## config.mk

```make
export PLATFORM = asap7
export DESIGN_NAME = trap_sequencer
export DESIGN_NICKNAME = d
export VERILOG_FILES = /design/src/rtl/trap_sequencer.sv
export SDC_FILE = /design/constraint.sdc
export NUM_CORES = 1
export LEC_CHECK = 0
export BUFFER_PORTS_ARGS = -buffer_cell BUFx2_ASAP7_75t_R
export CORE_MARGIN = 1.2
export CORE_UTILIZATION = 46
export CORNER = BC
export DETAILED_ROUTE_END_ITERATION = 8
export GPL_TIMING_DRIVEN = 0
export PLACE_DENSITY = 0.87
export RECOVER_POWER = 100
export SLEW_MARGIN = 20
export SYNTH_ARGS = -nofsm -noshare
export SYNTH_HDL_FRONTEND = slang
export SYNTH_SLANG_ARGS = --single-unit
```

## constraint.sdc

```tcl
# times in ps, capacitances in fF
create_clock -name i_clk -period 210 [get_ports i_clk]
set_input_delay 52.5 -clock i_clk [delete_from_list [all_inputs] [get_ports i_clk]]
set_output_delay 52.5 -clock i_clk [all_outputs]
set_load 3 [all_outputs]
```

## src/rtl/trap_sequencer.sv

```systemverilog
// Trap/mret sequencer: picks one event, drains the pipe, then emits one commit pulse and one flush.
// Optional per-kind commit counters are compiled in with `define TRAP_SEQ_PERF_EN.
module trap_sequencer #(
  parameter int unsigned DRAIN_MAX = 8,
  parameter logic [31:0] IRQ_CAUSE = 32'h8000000B
) (
  input  logic        i_clk,
  input  logic        i_reset,
  input  logic [3:0]  i_exc_valid,
  input  logic [31:0] i_exc_pc,
  input  logic        i_irq_pending,
  input  logic        i_is_mret,
  input  logic [31:0] i_current_pc,
  input  logic [1:0]  i_current_privilege,
  input  logic        i_pipe_busy,
  output logic        o_trap_valid,
  output logic [31:0] o_trap_cause,
  output logic [31:0] o_trap_instr_pc,
  output logic        o_mret_valid,
  output logic        o_stall,
  output logic        o_flush,
  output logic        o_drain_timeout
`ifdef TRAP_SEQ_PERF_EN
  ,
  output logic [15:0] o_exc_count,
  output logic [15:0] o_irq_count
`endif
);

  localparam int unsigned CntW = $clog2(DRAIN_MAX + 1);
  localparam logic [CntW-1:0] CntMax = CntW'(DRAIN_MAX);

  typedef enum logic [1:0] {
    StIdle,
    StDrain,
    StCommit,
    StFlush
  } state_e;

  typedef enum logic [1:0] {
    KindNone,
    KindExc,
    KindIrq,
    KindMret
  } kind_e;

  state_e          r_state;
  state_e          w_state_next;
  kind_e           r_kind;
  kind_e           w_kind_next;
  logic [31:0]     r_cause;
  logic [31:0]     w_cause_next;
  logic [31:0]     r_pc;
  logic [31:0]     w_pc_next;
  logic [CntW-1:0] r_cnt;
  logic [CntW-1:0] w_cnt_next;
  logic [CntW-1:0] w_cnt_inc;
  logic            r_timeout;
  logic            w_timeout_next;
  logic            w_exc_any;
  logic [31:0]     w_exc_cause;

  // Lowest set index wins; ecall cause depends on the privilege sampled this cycle.
  function automatic logic [31:0] f_exc_cause(input logic [3:0] exc, input logic [1:0] priv);
    logic [31:0] cause;
    if (exc[0]) begin
      cause = 32'd0;
    end else if (exc[1]) begin
      cause = 32'd2;
    end else if (exc[2]) begin
      cause = 32'd3;
    end else if (priv == 2'b11) begin
      cause = 32'd11;
    end else begin
      cause = 32'd8;
    end
    return cause;
  endfunction

  assign w_exc_any   = |i_exc_valid;
  assign w_exc_cause = f_exc_cause(i_exc_valid, i_current_privilege);
  assign w_cnt_inc   = r_cnt + {{(CntW-1){1'b0}}, 1'b1};

  always_comb begin
    w_state_next    = r_state;
    w_kind_next     = r_kind;
    w_cause_next    = r_cause;
    w_pc_next       = r_pc;
    w_cnt_next      = r_cnt;
    w_timeout_next  = r_timeout;
    o_trap_valid    = 1'b0;
    o_trap_cause    = 32'd0;
    o_trap_instr_pc = 32'd0;
    o_mret_valid    = 1'b0;
    o_stall         = 1'b0;
    o_flush         = 1'b0;

    case (r_state)
      StIdle: begin
        w_cnt_next = '0;
        if (w_exc_any) begin
          w_kind_next  = KindExc;
          w_cause_next = w_exc_cause;
          w_pc_next    = i_exc_pc;
          w_state_next = StDrain;
        end else if (i_irq_pending) begin
          w_kind_next  = KindIrq;
          w_cause_next = IRQ_CAUSE;
          w_pc_next    = i_current_pc;
          w_state_next = StDrain;
        end else if (i_is_mret) begin
          w_kind_next  = KindMret;
          w_state_next = StDrain;
        end
      end

      StDrain: begin
        o_stall    = 1'b1;
        w_cnt_next = w_cnt_inc;
        // A late exception overrides a pending irq/mret; the drain count keeps running.
        if (w_exc_any && (r_kind != KindExc)) begin
          w_kind_next  = KindExc;
          w_cause_next = w_exc_cause;
          w_pc_next    = i_exc_pc;
        end
        if (!i_pipe_busy) begin
          w_state_next = StCommit;
        end else if (w_cnt_inc == CntMax) begin
          w_state_next   = StCommit;
          w_timeout_next = 1'b1;
        end
      end

      StCommit: begin
        o_stall = 1'b1;
        if (r_kind == KindMret) begin
          o_mret_valid = 1'b1;
        end else begin
          o_trap_valid    = 1'b1;
          o_trap_cause    = r_cause;
          o_trap_instr_pc = r_pc;
        end
        w_state_next = StFlush;
      end

      StFlush: begin
        o_stall      = 1'b1;
        o_flush      = 1'b1;
        w_cnt_next   = '0;
        w_state_next = StIdle;
      end

      default: begin
        w_state_next = StIdle;
      end
    endcase
  end

  always_ff @(posedge i_clk or posedge i_reset) begin
    if (i_reset) begin
      r_state   <= StIdle;
      r_kind    <= KindNone;
      r_cause   <= 32'd0;
      r_pc      <= 32'd0;
      r_cnt     <= '0;
      r_timeout <= 1'b0;
    end else begin
      r_state   <= w_state_next;
      r_kind    <= w_kind_next;
      r_cause   <= w_cause_next;
      r_pc      <= w_pc_next;
      r_cnt     <= w_cnt_next;
      r_timeout <= w_timeout_next;
    end
  end

  assign o_drain_timeout = r_timeout;

`ifdef TRAP_SEQ_PERF_EN
  logic [15:0] r_exc_count;
  logic [15:0] r_irq_count;

  always_ff @(posedge i_clk or posedge i_reset) begin
    if (i_reset) begin
      r_exc_count <= 16'd0;
      r_irq_count <= 16'd0;
    end else if (r_state == StCommit) begin
      if ((r_kind == KindExc) && (r_exc_count != 16'hFFFF)) begin
        r_exc_count <= r_exc_count + 16'd1;
      end
      if ((r_kind == KindIrq) && (r_irq_count != 16'hFFFF)) begin
        r_irq_count <= r_irq_count + 16'd1;
      end
    end
  end

  assign o_exc_count = r_exc_count;
  assign o_irq_count = r_irq_count;
`endif

endmodule
```

# Word-level counts from Yosys, hierarchy flattened

Cells that the tools add are included.

Register bits: 73
Input port bits: 75
Output and inout port bits: 69
Logic and storage cells: 63

$add $sub $neg: 1
Equal/unequal tests: 11
Multiplexer cells: 34
Reduce and logical (&&, ||, !) cells: 11

Operators with widths:

| kind                | number |
|---|---|
| $mux 32             | 10 |
| $pmux 32 s2         | 2 |
| $mux 2              | 10 |
| $mux 4              | 3 |
| $reduce_and 3->1    | 3 |
| $eq 2x2->1 const B  | 4 |
| $pmux 2 s4          | 1 |
| $pmux 4 s2          | 1 |
| $mux 1              | 6 |
| $ne 3x3->1 const B  | 2 |
| $add 4x1->4 const B | 1 |
| $eq 4x4->1 const B  | 1 |
| $ne 4x4->1 const B  | 1 |
| $pmux 2 s2          | 1 |
| $reduce_bool 2->1   | 2 |
| $reduce_or 4->1     | 1 |
| $reduce_or 3->1     | 1 |
| $eq 2x1->1 const B  | 1 |
| $logic_not 2->1     | 1 |
| $ne 2x1->1 const B  | 1 |
| $ne 2x2->1 const B  | 1 |
| $reduce_and 2->1    | 1 |
| $reduce_or 2->1     | 1 |
| $logic_and 1x1->1   | 1 |

# Logic depth before layout (Yosys ltp)

Gate-level depths: netlist (run 1).

Depth in word-level cells: 7
Gate-level depth with buffers: 7
Mapped depth without buffers: 4

# Worst setup path before layout (run 1)

OpenSTA, ideal clock, no wires.

Path kind: reg-to-output
Start: reg r_state[1]
End: out o_trap_instr_pc[11]
Arrival: 180.4 ps
Required time: 157.5 ps
Slack: -22.9 ps
Cell stages (with the launch flop): 8
Buffers on the path: 3
Cells stage by stage: DFFASRHQNx1 > BUFx2 > INVx1 > AND2x2 > OAI21x1 > BUFx2 > BUFx2 > NOR2x1

Word-level cells in the longest chain between the ends: 2

RTL lines:

| element                  | line | text |
|---|---|---|
| start: declaration       | 47   | `state_e r_state;` |
| start signal: assignment | 161  | `r_state <= StIdle;` |
| start signal: assignment | 168  | `r_state <= w_state_next;` |
| $eq 2x2->1               | 98   | `case (r_state)` |
| $mux 32                  | 98   |  |
| end: declaration         | 18   | `output logic [31:0] o_trap_instr_pc,` |

No other way between the ends.

# Worst setup path after layout (run 1)

Start: reg r_state[1]
End: out o_trap_cause[3]

Word-level cells in the longest chain between the ends: 2

RTL lines:

| element          | line | text |
|---|---|---|
| $eq 2x2->1       | 98   |  |
| $mux 32          | 98   |  |
| end: declaration | 17   | `output logic [31:0] o_trap_cause,` |

No other way between the ends.

==> results of run 1 <==
final timing paths:
check	from	end	slack, ps	cells past startpoint
min reg2reg	o_drain_timeout$_DFFE_PP0P_	o_drain_timeout$_DFFE_PP0P_	38	1
min in group asynchronous	i_reset	r_pc[18]$_DFFE_PP0P_	78	2
min	i_pipe_busy	r_state[0]$_DFFE_PP0P_	23	2
max reg2reg	r_state[1]$_DFFE_PP0P_	r_pc[2]$_DFFE_PP0P_	-33	11
max	r_state[1]$_DFFE_PP0P_	o_trap_cause[3]	-53	8
max in group asynchronous	i_reset	r_pc[4]$_DFFE_PP0P_	81	2
layer usage:
layer,global-route usage (%),vias up,part of all wire (%)
M4,3.52,97,11
M7,0,-,0
M5,4.54,0,8.6
M3,20.3,296,50
M6,0,0,0
M2,17.4,2053,30
M1,-,1482,-
state kept, by name, summed over array words and instances, names as in the netlist:
register,cells
r_kind,2
r_cnt,4
r_state,2
o_drain_timeout,1
r_pc,32
r_cause,4
stage by stage:
step           utilization, %  area (µm²)  setup TNS, ps  std cells  hold WS (ps)
2_1_floorplan               -        50.2              0        423          35.8
3_3_place_gp             62.2        60.7          -1059        610          37.2
3_5_place_dp             62.2        60.7          -1205        610          37.9
4_1_cts                  67.7        66.1          -2738        630          24.2
5_1_grt                  73.3        71.6          -3319        651          21.6
6_report                 73.3        71.6          -2938        651          23.4
what timing repair did:
item,4_1_cts,5_1_grt
hold endpoints to repair,0,0
cloned,3,9
pin swaps,10,5
endpoints found under the setup margin,38,76
resized for setup,91,81
setup buffers,9,13
critical path, delay by kind of cell (launching register included):
family | cells | cell delay (ps)
DFF | 1 | 50
and+or+nand+nor | 2 | 23
AOI/OAI and AO/OA | 1 | 9
buffers and inverters | 5 | 75
layout make-up:
type	count	share of cell area [%]
flip-flops and latches	45	23.8
plain buffers	51	7.72
clock buffers	8	1.32
inverters	44	2.73
well taps	72	2.93
repair buffers	147	20.7
multi-input cells	211	36.3
tie cells	73	4.46
power by group through the flow:
stage | combinational, mW | clock [mW] | sequential [mW]
after global placement | 1.19 | 0 | 0.676
after CTS | 1.41 | 0.215 | 0.688
after floorplan | 1.02 | 0 | 0.667
after global routing | 1.68 | 0.224 | 0.722
final | 1.62 | 0.215 | 0.712
after detailed placement | 1.21 | 0 | 0.681
cell usage in the layout, fill, tap and decap left out:
cell type / Yosys / layout
BUFx4f: 3 / 1
AND3x2: 0 / 1
BUFx12f: 0 / 8
OR4x1: 1 / 1
XNOR2x2: 1 / 1
AND2x2: 66 / 52
AND2x4: 0 / 14
NAND2x1: 3 / 3
TIELOx1: 1 / 28
OR2x2: 2 / 2
OA31x2: 32 / 32
OR3x1: 35 / 35
AO32x1: 2 / 2
OAI21x1: 4 / 4
AOI21x1: 6 / 6
AND3x1: 3 / 2
BUFx3: 1 / 23
BUFx8: 0 / 2
INVx1: 44 / 43
DFFASRHQNx1: 45 / 45
AO21x2: 0 / 1
AO22x1: 1 / 1
NOR2x1: 37 / 9
AO21x1: 7 / 6
INVx3: 0 / 1
TIEHIx1: 1 / 45
OR3x4: 1 / 1
NOR2x2: 1 / 30
AOI22x1: 1 / 1
OR4x2: 2 / 2
OA211x2: 3 / 3
BUFx12: 0 / 1
BUFx6f: 7 / 55
OA21x2: 2 / 2
BUFx2: 40 / 116
kinds of logic after synthesis:
logic type	share of synthesized area (%)
compound gates	21.0
xor+xnor	0.342
buf+inv	13.4
flops	36.4
other cells	0.187
simple gates	28.6
==> run summary, run 1 <==
first-pass GRT wire length: 1850 µm
drt first pass iters: 6
Worst-path clk slew: 33 ps
drt via density: 6.03
# IOs: 144
FF+latch area: 17.1 µm²
max_cap viols: 0
final hold vios: 0
power per standard cell area: 35600 nW/µm²
Synth cell types: 28
Startpoint Class: flip-flop
Core Box Area: 97.6 µm²
Rel. slew slack: 8.59%
clk sinks: 45
Net Switching: 0.971 mW
Comb pwr share: 63.6%
Die Wd: 12.5 µm
gr usage total: 9.41%
max-slew violations: 0
Die ar.: 156 µm²
total wire length: 1280 µm
DRT M2 WL: 389 µm
# diodes: 0
hold crit path type: primary input to flip-flop
dpl hpwl: 911 µm
Switching Share: 38.2%
critical path type: flip-flop to output pin
# fillers: 476
CP max FO: 8
Post-Syn Instances: 352
RSZ-0062 raised after global routing: yes
DR DRC count: 0
CTS root buf: BUFx2
most frequent CP cell: BUFx6f
pin count of the biggest net entering global routing: 46
slowest CP cell: DFFASRHQNx1
crit path capture type: output pin
fmax: 3810 MHz
area of the multi-input gates: 26.0 µm²
CP peak stage delay: 50 ps
Lkg Pwr: 46.3 nW
#FFs+latches synth: 45
top-count cell post-synth: AND2x2
effective utilization at floorplan: 48.0%
Syn Area/Cell: 0.133 µm²
yosys warns: 1
vias: 3928
failing checks: negative setup slack
clock network power share: 8.5%
ranking of synthesized cells by area: DFFASRHQNx1, OA31x2, AND2x2
synthesis-to-layout area growth: 52.9%
M3 wire len: 634 µm
Worst EP arrival: 210 ps
worst endpoint required time: 158 ps
final worst setup slack: -52.5 ps
outcome: finished with violations
Final nets: 653
GP Congestion: 0.559
FFs w/ async S/R, synth: 100%
post-synthesis sequential area ratio: 36.4%
Synth top area share: 36.4%
die height: 12.5 µm
minimum setup slack after placement: -25.1 ps
CTS Buf Count: 5
gr ovfl total: 0
Period minus WS final: 263 ps
Post-synth top cells: AND2x2, DFFASRHQNx1, INVx1
Setup-failing EPs final: 77
# port buffers: 115
Tcrit/Tclk final: 125%
Int Pwr: 1.57 mW
Fin Clk Skew: 5.35 ps
worst skew pair latency: 43 ps
Max VDD drop: 12700 µV
Post-Syn Area: 46.8 µm²
Most used DFF post-synth: DFFASRHQNx1
count of hold-fix buffers inserted at cts: 0
CTS max path bufs: 2
antenna-violating nets left: 0
vias in the first global route: 3790
fraction of layout cells with a size suffix above 1: 60.1%
Synth area leader: DFFASRHQNx1
CTS H-tree depth: 2
Cell Rows: 36
cells along the critical path: BUFx6f, INVx3, AND2x4, OAI21x1, BUFx6f, BUFx12f, NOR2x2, BUFx6f
Reg power frac: 28.0%
Worst Tran Pin Value: 293 ps
WL/cell: 1.96 µm
number of DRC markers in iteration 0: 53
TritonCTS clock tree: done
M4 routed WL: 144 µm
Final Power: 2.55 mW
Power figures use the tool's default switching activity.
==> run 2, diff against run 1 <==
Settings changed: CORE_UTILIZATION 46 to 50, PLACE_DENSITY 0.87 to unset, PLACE_DENSITY_LB_ADDON set to 0.15.
Clock period 210 ps to 275 ps, I/O delays scaled along.
==> run summary, run 2 (same netlist as run 1, synthesis figures left out) <==
outcome: finished clean
Startpoint Class: flip-flop
Final nets: 624
Worst-path clk slew: 29 ps
worst hold start: o_drain_timeout$_DFFE_PP0P_
synthesis-to-layout area growth: 33.2%
Worst Tran Pin Value: 285 ps
GP Congestion: 0.533
antenna-violating nets left: 0
WHS Path Cells: 1
# port buffers: 115
CP peak stage delay: 44 ps
fraction of layout cells with a size suffix above 1: 52.4%
CTS root buf: BUFx2
clk sinks: 45
cells along the critical path: BUFx3, AND2x4, OAI21x1, BUFx6f, BUFx6f, NOR2x1, BUFx2
most common cell after layout, fill and taps aside: BUFx2
WL/cell: 1.70 µm
effective utilization at floorplan: 51.6%
# IOs: 144
worst endpoint required time: 206 ps
total wire length: 1050 µm
vias in the first global route: 3641
DRT M2 WL: 369 µm
CTS Buf Count: 5
Die ar.: 146 µm²
dpl hpwl: 834 µm
number of DRC markers in iteration 0: 37
Crit Reg-Reg Endpoint: r_pc[23]$_DFFE_PP0P_
Rel. slew slack: 11.1%
Most flops, register: r_pc
reg2reg setup slack: 77 ps
# diodes: 0
count of hold-fix buffers inserted at cts: 0
RSZ-0062 raised after global routing: yes
Worst EP arrival: 197 ps
max_cap viols: 0
Die Wd: 12.1 µm
Cell Rows: 35
fmax: 3760 MHz
worst skew pair latency: 40 ps
Hold WS: 38.4 ps
WHS Endpoint: o_drain_timeout$_DFFE_PP0P_
drt first pass iters: 4
Tcrit/Tclk final: 96.7%
most frequent cells in the layout: BUFx2, AND2x2, DFFASRHQNx1, TIEHIx1, INVx1
slowest CP cell: DFFASRHQNx1
Fin Clk Skew: 3.96 ps
Core Box Area: 90.8 µm²
Largest register FFs: 32
worst r2r src: r_state[0]$_DFFE_PP0P_
Max VDD drop: 7820 µV
CTS max path bufs: 2
gr ovfl total: 0
drt via density: 5.79
final core utilization: 68.7%
final hold vios: 0
vias: 3592
worst reg-to-reg path cell count: 6
gr usage total: 8.85%
TritonCTS clock tree: done
CTS H-tree depth: 2
critical path type: flip-flop to output pin
Setup-failing EPs final: 0
most frequent CP cell: BUFx6f
CP max FO: 8
first-pass GRT wire length: 1690 µm
Crit path buffers/inverters: 4
hold crit path type: flip-flop to flip-flop
top flop regs: r_pc (32), r_cause (4), r_cnt (4)
max-slew violations: 0
pin count of the biggest net entering global routing: 46
die height: 12.1 µm
Lkg Pwr: 34.9 nW
DR DRC count: 0
power per standard cell area: 25300 nW/µm²
crit path capture type: output pin
M4 routed WL: 112 µm
Period minus WS final: 266 ps
Worst path top cell family by delay: buffers and inverters
M3 wire len: 475 µm
## run 2: per-layer routing
layer	part of all wire (%)	vias up	global-route usage, %
M1	-	1423	-
M2	35	1826	19.3
M3	45	261	16.8
M4	11	78	2.90
M5	8.8	2	4.63
M6	0	2	0
M7	0	-	0
## run 2: how the worst max path moves through the flow
stage,slack [ps],depth (start not counted),start,end
2_1_floorplan,26,7,r_state[1]$_DFFE_PP0P_,o_trap_instr_pc[11]
3_3_place_gp,-1,8,r_state[1]$_DFFE_PP0P_,o_trap_instr_pc[17]
3_5_place_dp,-1,8,r_state[1]$_DFFE_PP0P_,o_trap_instr_pc[14]
4_1_cts,0.9,8,r_state[1]$_DFFE_PP0P_,o_trap_instr_pc[26]
5_1_grt,-1,7,r_state[1]$_DFFE_PP0P_,o_trap_instr_pc[10]
6_report,9,7,r_state[0]$_DFFE_PP0P_,o_trap_instr_pc[10]
## run 2: report_power, final
part           internal [mW]  switching (mW)  total (mW)  leakage, nW
sequential             0.423          0.0878       0.511         5.38
clock                 0.0385          0.0760       0.115        0.348
combinational          0.503           0.449       0.952         29.2
## run 2: metrics by stage
stage | setup TNS [ps] | total power, mW | instance area (µm²) | setup slack (ps) | cells
2_1_floorplan | 0 | 1.28 | 49.9 | 25.8 | 423
6_report | 0 | 1.58 | 62.4 | 9.07 | 620
4_1_cts | 0 | 1.57 | 62.0 | 0.913 | 618
5_1_grt | -5.11 | 1.64 | 62.4 | -1.17 | 620
3_5_place_dp | -3.83 | 1.42 | 60.4 | -0.999 | 608
3_3_place_gp | -2.49 | 1.41 | 60.4 | -0.990 | 608
## run 2: layout make-up
class                           instances  area [µm²]
Buffer                                 50        4.94
Inverter                               44        1.92
Multi-Input combinational cell        210        23.4
Sequential cell                        45        17.1
Tap cell                               70        2.04
Fill cell                             541        28.5
Timing Repair Buffer                  120        9.19
Tie cell                               73        3.19
Clock buffer                            8       0.583
## run 2: timing repair
item	CTS	global route
setup endpoints to repair	37	36
cloned	0	1
gates resized for setup	19	12
setup buffers	2	2
==> run 3, diff against run 2 <==
Settings changed: GPL_TIMING_DRIVEN 0 to unset.
==> run summary, run 3 (same netlist as run 1, synthesis figures left out) <==
Worst EP arrival: 194 ps
dpl hpwl: 782 µm
CP max FO: 17
Crit Reg-Reg Endpoint: r_pc[16]$_DFFE_PP0P_
first-pass GRT wire length: 1650 µm
# port buffers: 115
pin count of the biggest net entering global routing: 46
crit path capture type: output pin
# diodes: 0
Crit path buffers/inverters: 3
Die Wd: 12.1 µm
WHS Endpoint: o_drain_timeout$_DFFE_PP0P_
most frequent cells in the layout: BUFx2, AND2x2, DFFASRHQNx1, TIEHIx1, INVx1
clk sinks: 45
outcome: finished clean
Setup-failing EPs final: 0
GP Congestion: 0.534
CTS H-tree depth: 2
worst hold start: o_drain_timeout$_DFFE_PP0P_
synthesis-to-layout area growth: 23.9%
die height: 12.1 µm
vias: 3458
Worst Tran Pin Value: 154 ps
critical path type: flip-flop to output pin
number of instances in the placed design: 571
gr ovfl total: 0
Max VDD drop: 6310 µV
Final nets: 583
max-slew violations: 0
vias in the first global route: 3511
total wire length: 1030 µm
WL/cell: 1.78 µm
CP peak stage delay: 47 ps
most common cell after layout, fill and taps aside: BUFx2
number of DRC markers in iteration 0: 62
Most flops, register: r_pc
Fin Clk Skew: 3.92 ps
power per standard cell area: 25500 nW/µm²
final hold vios: 0
DR DRC count: 0
RSZ-0062 raised after global routing: no
hold crit path type: flip-flop to flip-flop
Hold WS: 38.0 ps
fraction of layout cells with a size suffix above 1: 48.4%
cells along the critical path: INVx1, AND2x4, OAI21x1, BUFx6f, NOR2x1, BUFx2
Worst path top cell family by delay: buffers and inverters
reg2reg setup slack: 42 ps
CTS max path bufs: 2
Period minus WS final: 263 ps
gr usage total: 8.53%
CTS Buf Count: 5
Startpoint Class: flip-flop
TritonCTS clock tree: done
Core Box Area: 90.8 µm²
fmax: 3800 MHz
slowest CP cell: DFFASRHQNx1
effective utilization at floorplan: 51.6%
Worst-path clk slew: 28 ps
Lkg Pwr: 29.6 nW
antenna-violating nets left: 0
worst r2r src: r_state[0]$_DFFE_PP0P_
Rel. slew slack: 51.8%
Cell Rows: 35
max_cap viols: 0
Post-Layout Cell Count: 578
worst skew pair latency: 40 ps
worst reg-to-reg path cell count: 6
count of hold-fix buffers inserted at cts: 0
drt via density: 5.98
Tcrit/Tclk final: 95.7%
top flop regs: r_pc (32), r_cause (4), r_cnt (4)
Largest register FFs: 32
Die ar.: 146 µm²
CTS root buf: BUFx2
TNS Setup: 0 ps
worst endpoint required time: 206 ps
drt first pass iters: 4
WHS Path Cells: 1
# IOs: 144
run 3: cell count changes in the layout (fill, tap and decap cells not counted), sizes merged:
cell / previous run / this run
BUF: 178 / 136
run 3: per-stage QoR:
stage	power (mW)	util (%)	setup WS [ps]	cell area, µm²
5_1_grt	1.54	63.9	4.53	58.0
4_1_cts	1.48	63.7	0.890	57.9
3_5_place_dp	1.36	63.0	24.5	57.3
6_report	1.48	63.9	11.9	58.0
3_3_place_gp	1.35	63.0	26.5	57.3
2_1_floorplan	1.28	-	25.8	49.9
run 3: metal layers:
metal  vias up  global-route usage [%]  wire length [µm]
M1        1340                       -                 -
M2        1782                    18.8               371
M3         260                    16.2               456
M4          76                    3.15               120
M5           0                    3.96                82
M6           0                       0                 0
M7           -                       0                 0
run 3: cell type report:
class                           instances  area, µm²
Tap cell                               70       2.04
Fill cell                             530       32.8
Clock buffer                            7      0.612
Tie cell                               73       3.19
Multi-Input combinational cell        210       23.4
Inverter                               44       1.92
Timing Repair Buffer                  129       9.77
Sequential cell                        45       17.1
run 3: timing repair:
action                     in CTS  in global routing
setup endpoints to repair       0                 34
resized for setup               0                  8
setup buffers                   0                  0
run 3: how the worst max path moves through the flow:
stage                        endpoint  slack [ps]  cells after the start              startpoint
2_1_floorplan     o_trap_instr_pc[11]          26                      7  r_state[1]$_DFFE_PP0P_
5_1_grt           o_trap_instr_pc[16]           5                      6  r_state[1]$_DFFE_PP0P_
6_report          o_trap_instr_pc[12]          12                      6  r_state[1]$_DFFE_PP0P_
3_3_place_gp   r_cause[0]$_DFFE_PP0P_          27                      6          i_exc_valid[2]
3_5_place_dp   r_cause[0]$_DFFE_PP0P_          24                      6          i_exc_valid[2]
4_1_cts              o_trap_cause[31]         0.9                      6  r_state[1]$_DFFE_PP0P_
run 3: report_power, final:
part / switching (mW) / total, mW / internal [mW]
Clock: 0.0768 / 0.122 / 0.0457
Sequential: 0.0897 / 0.512 / 0.422
Combinational: 0.427 / 0.849 / 0.422
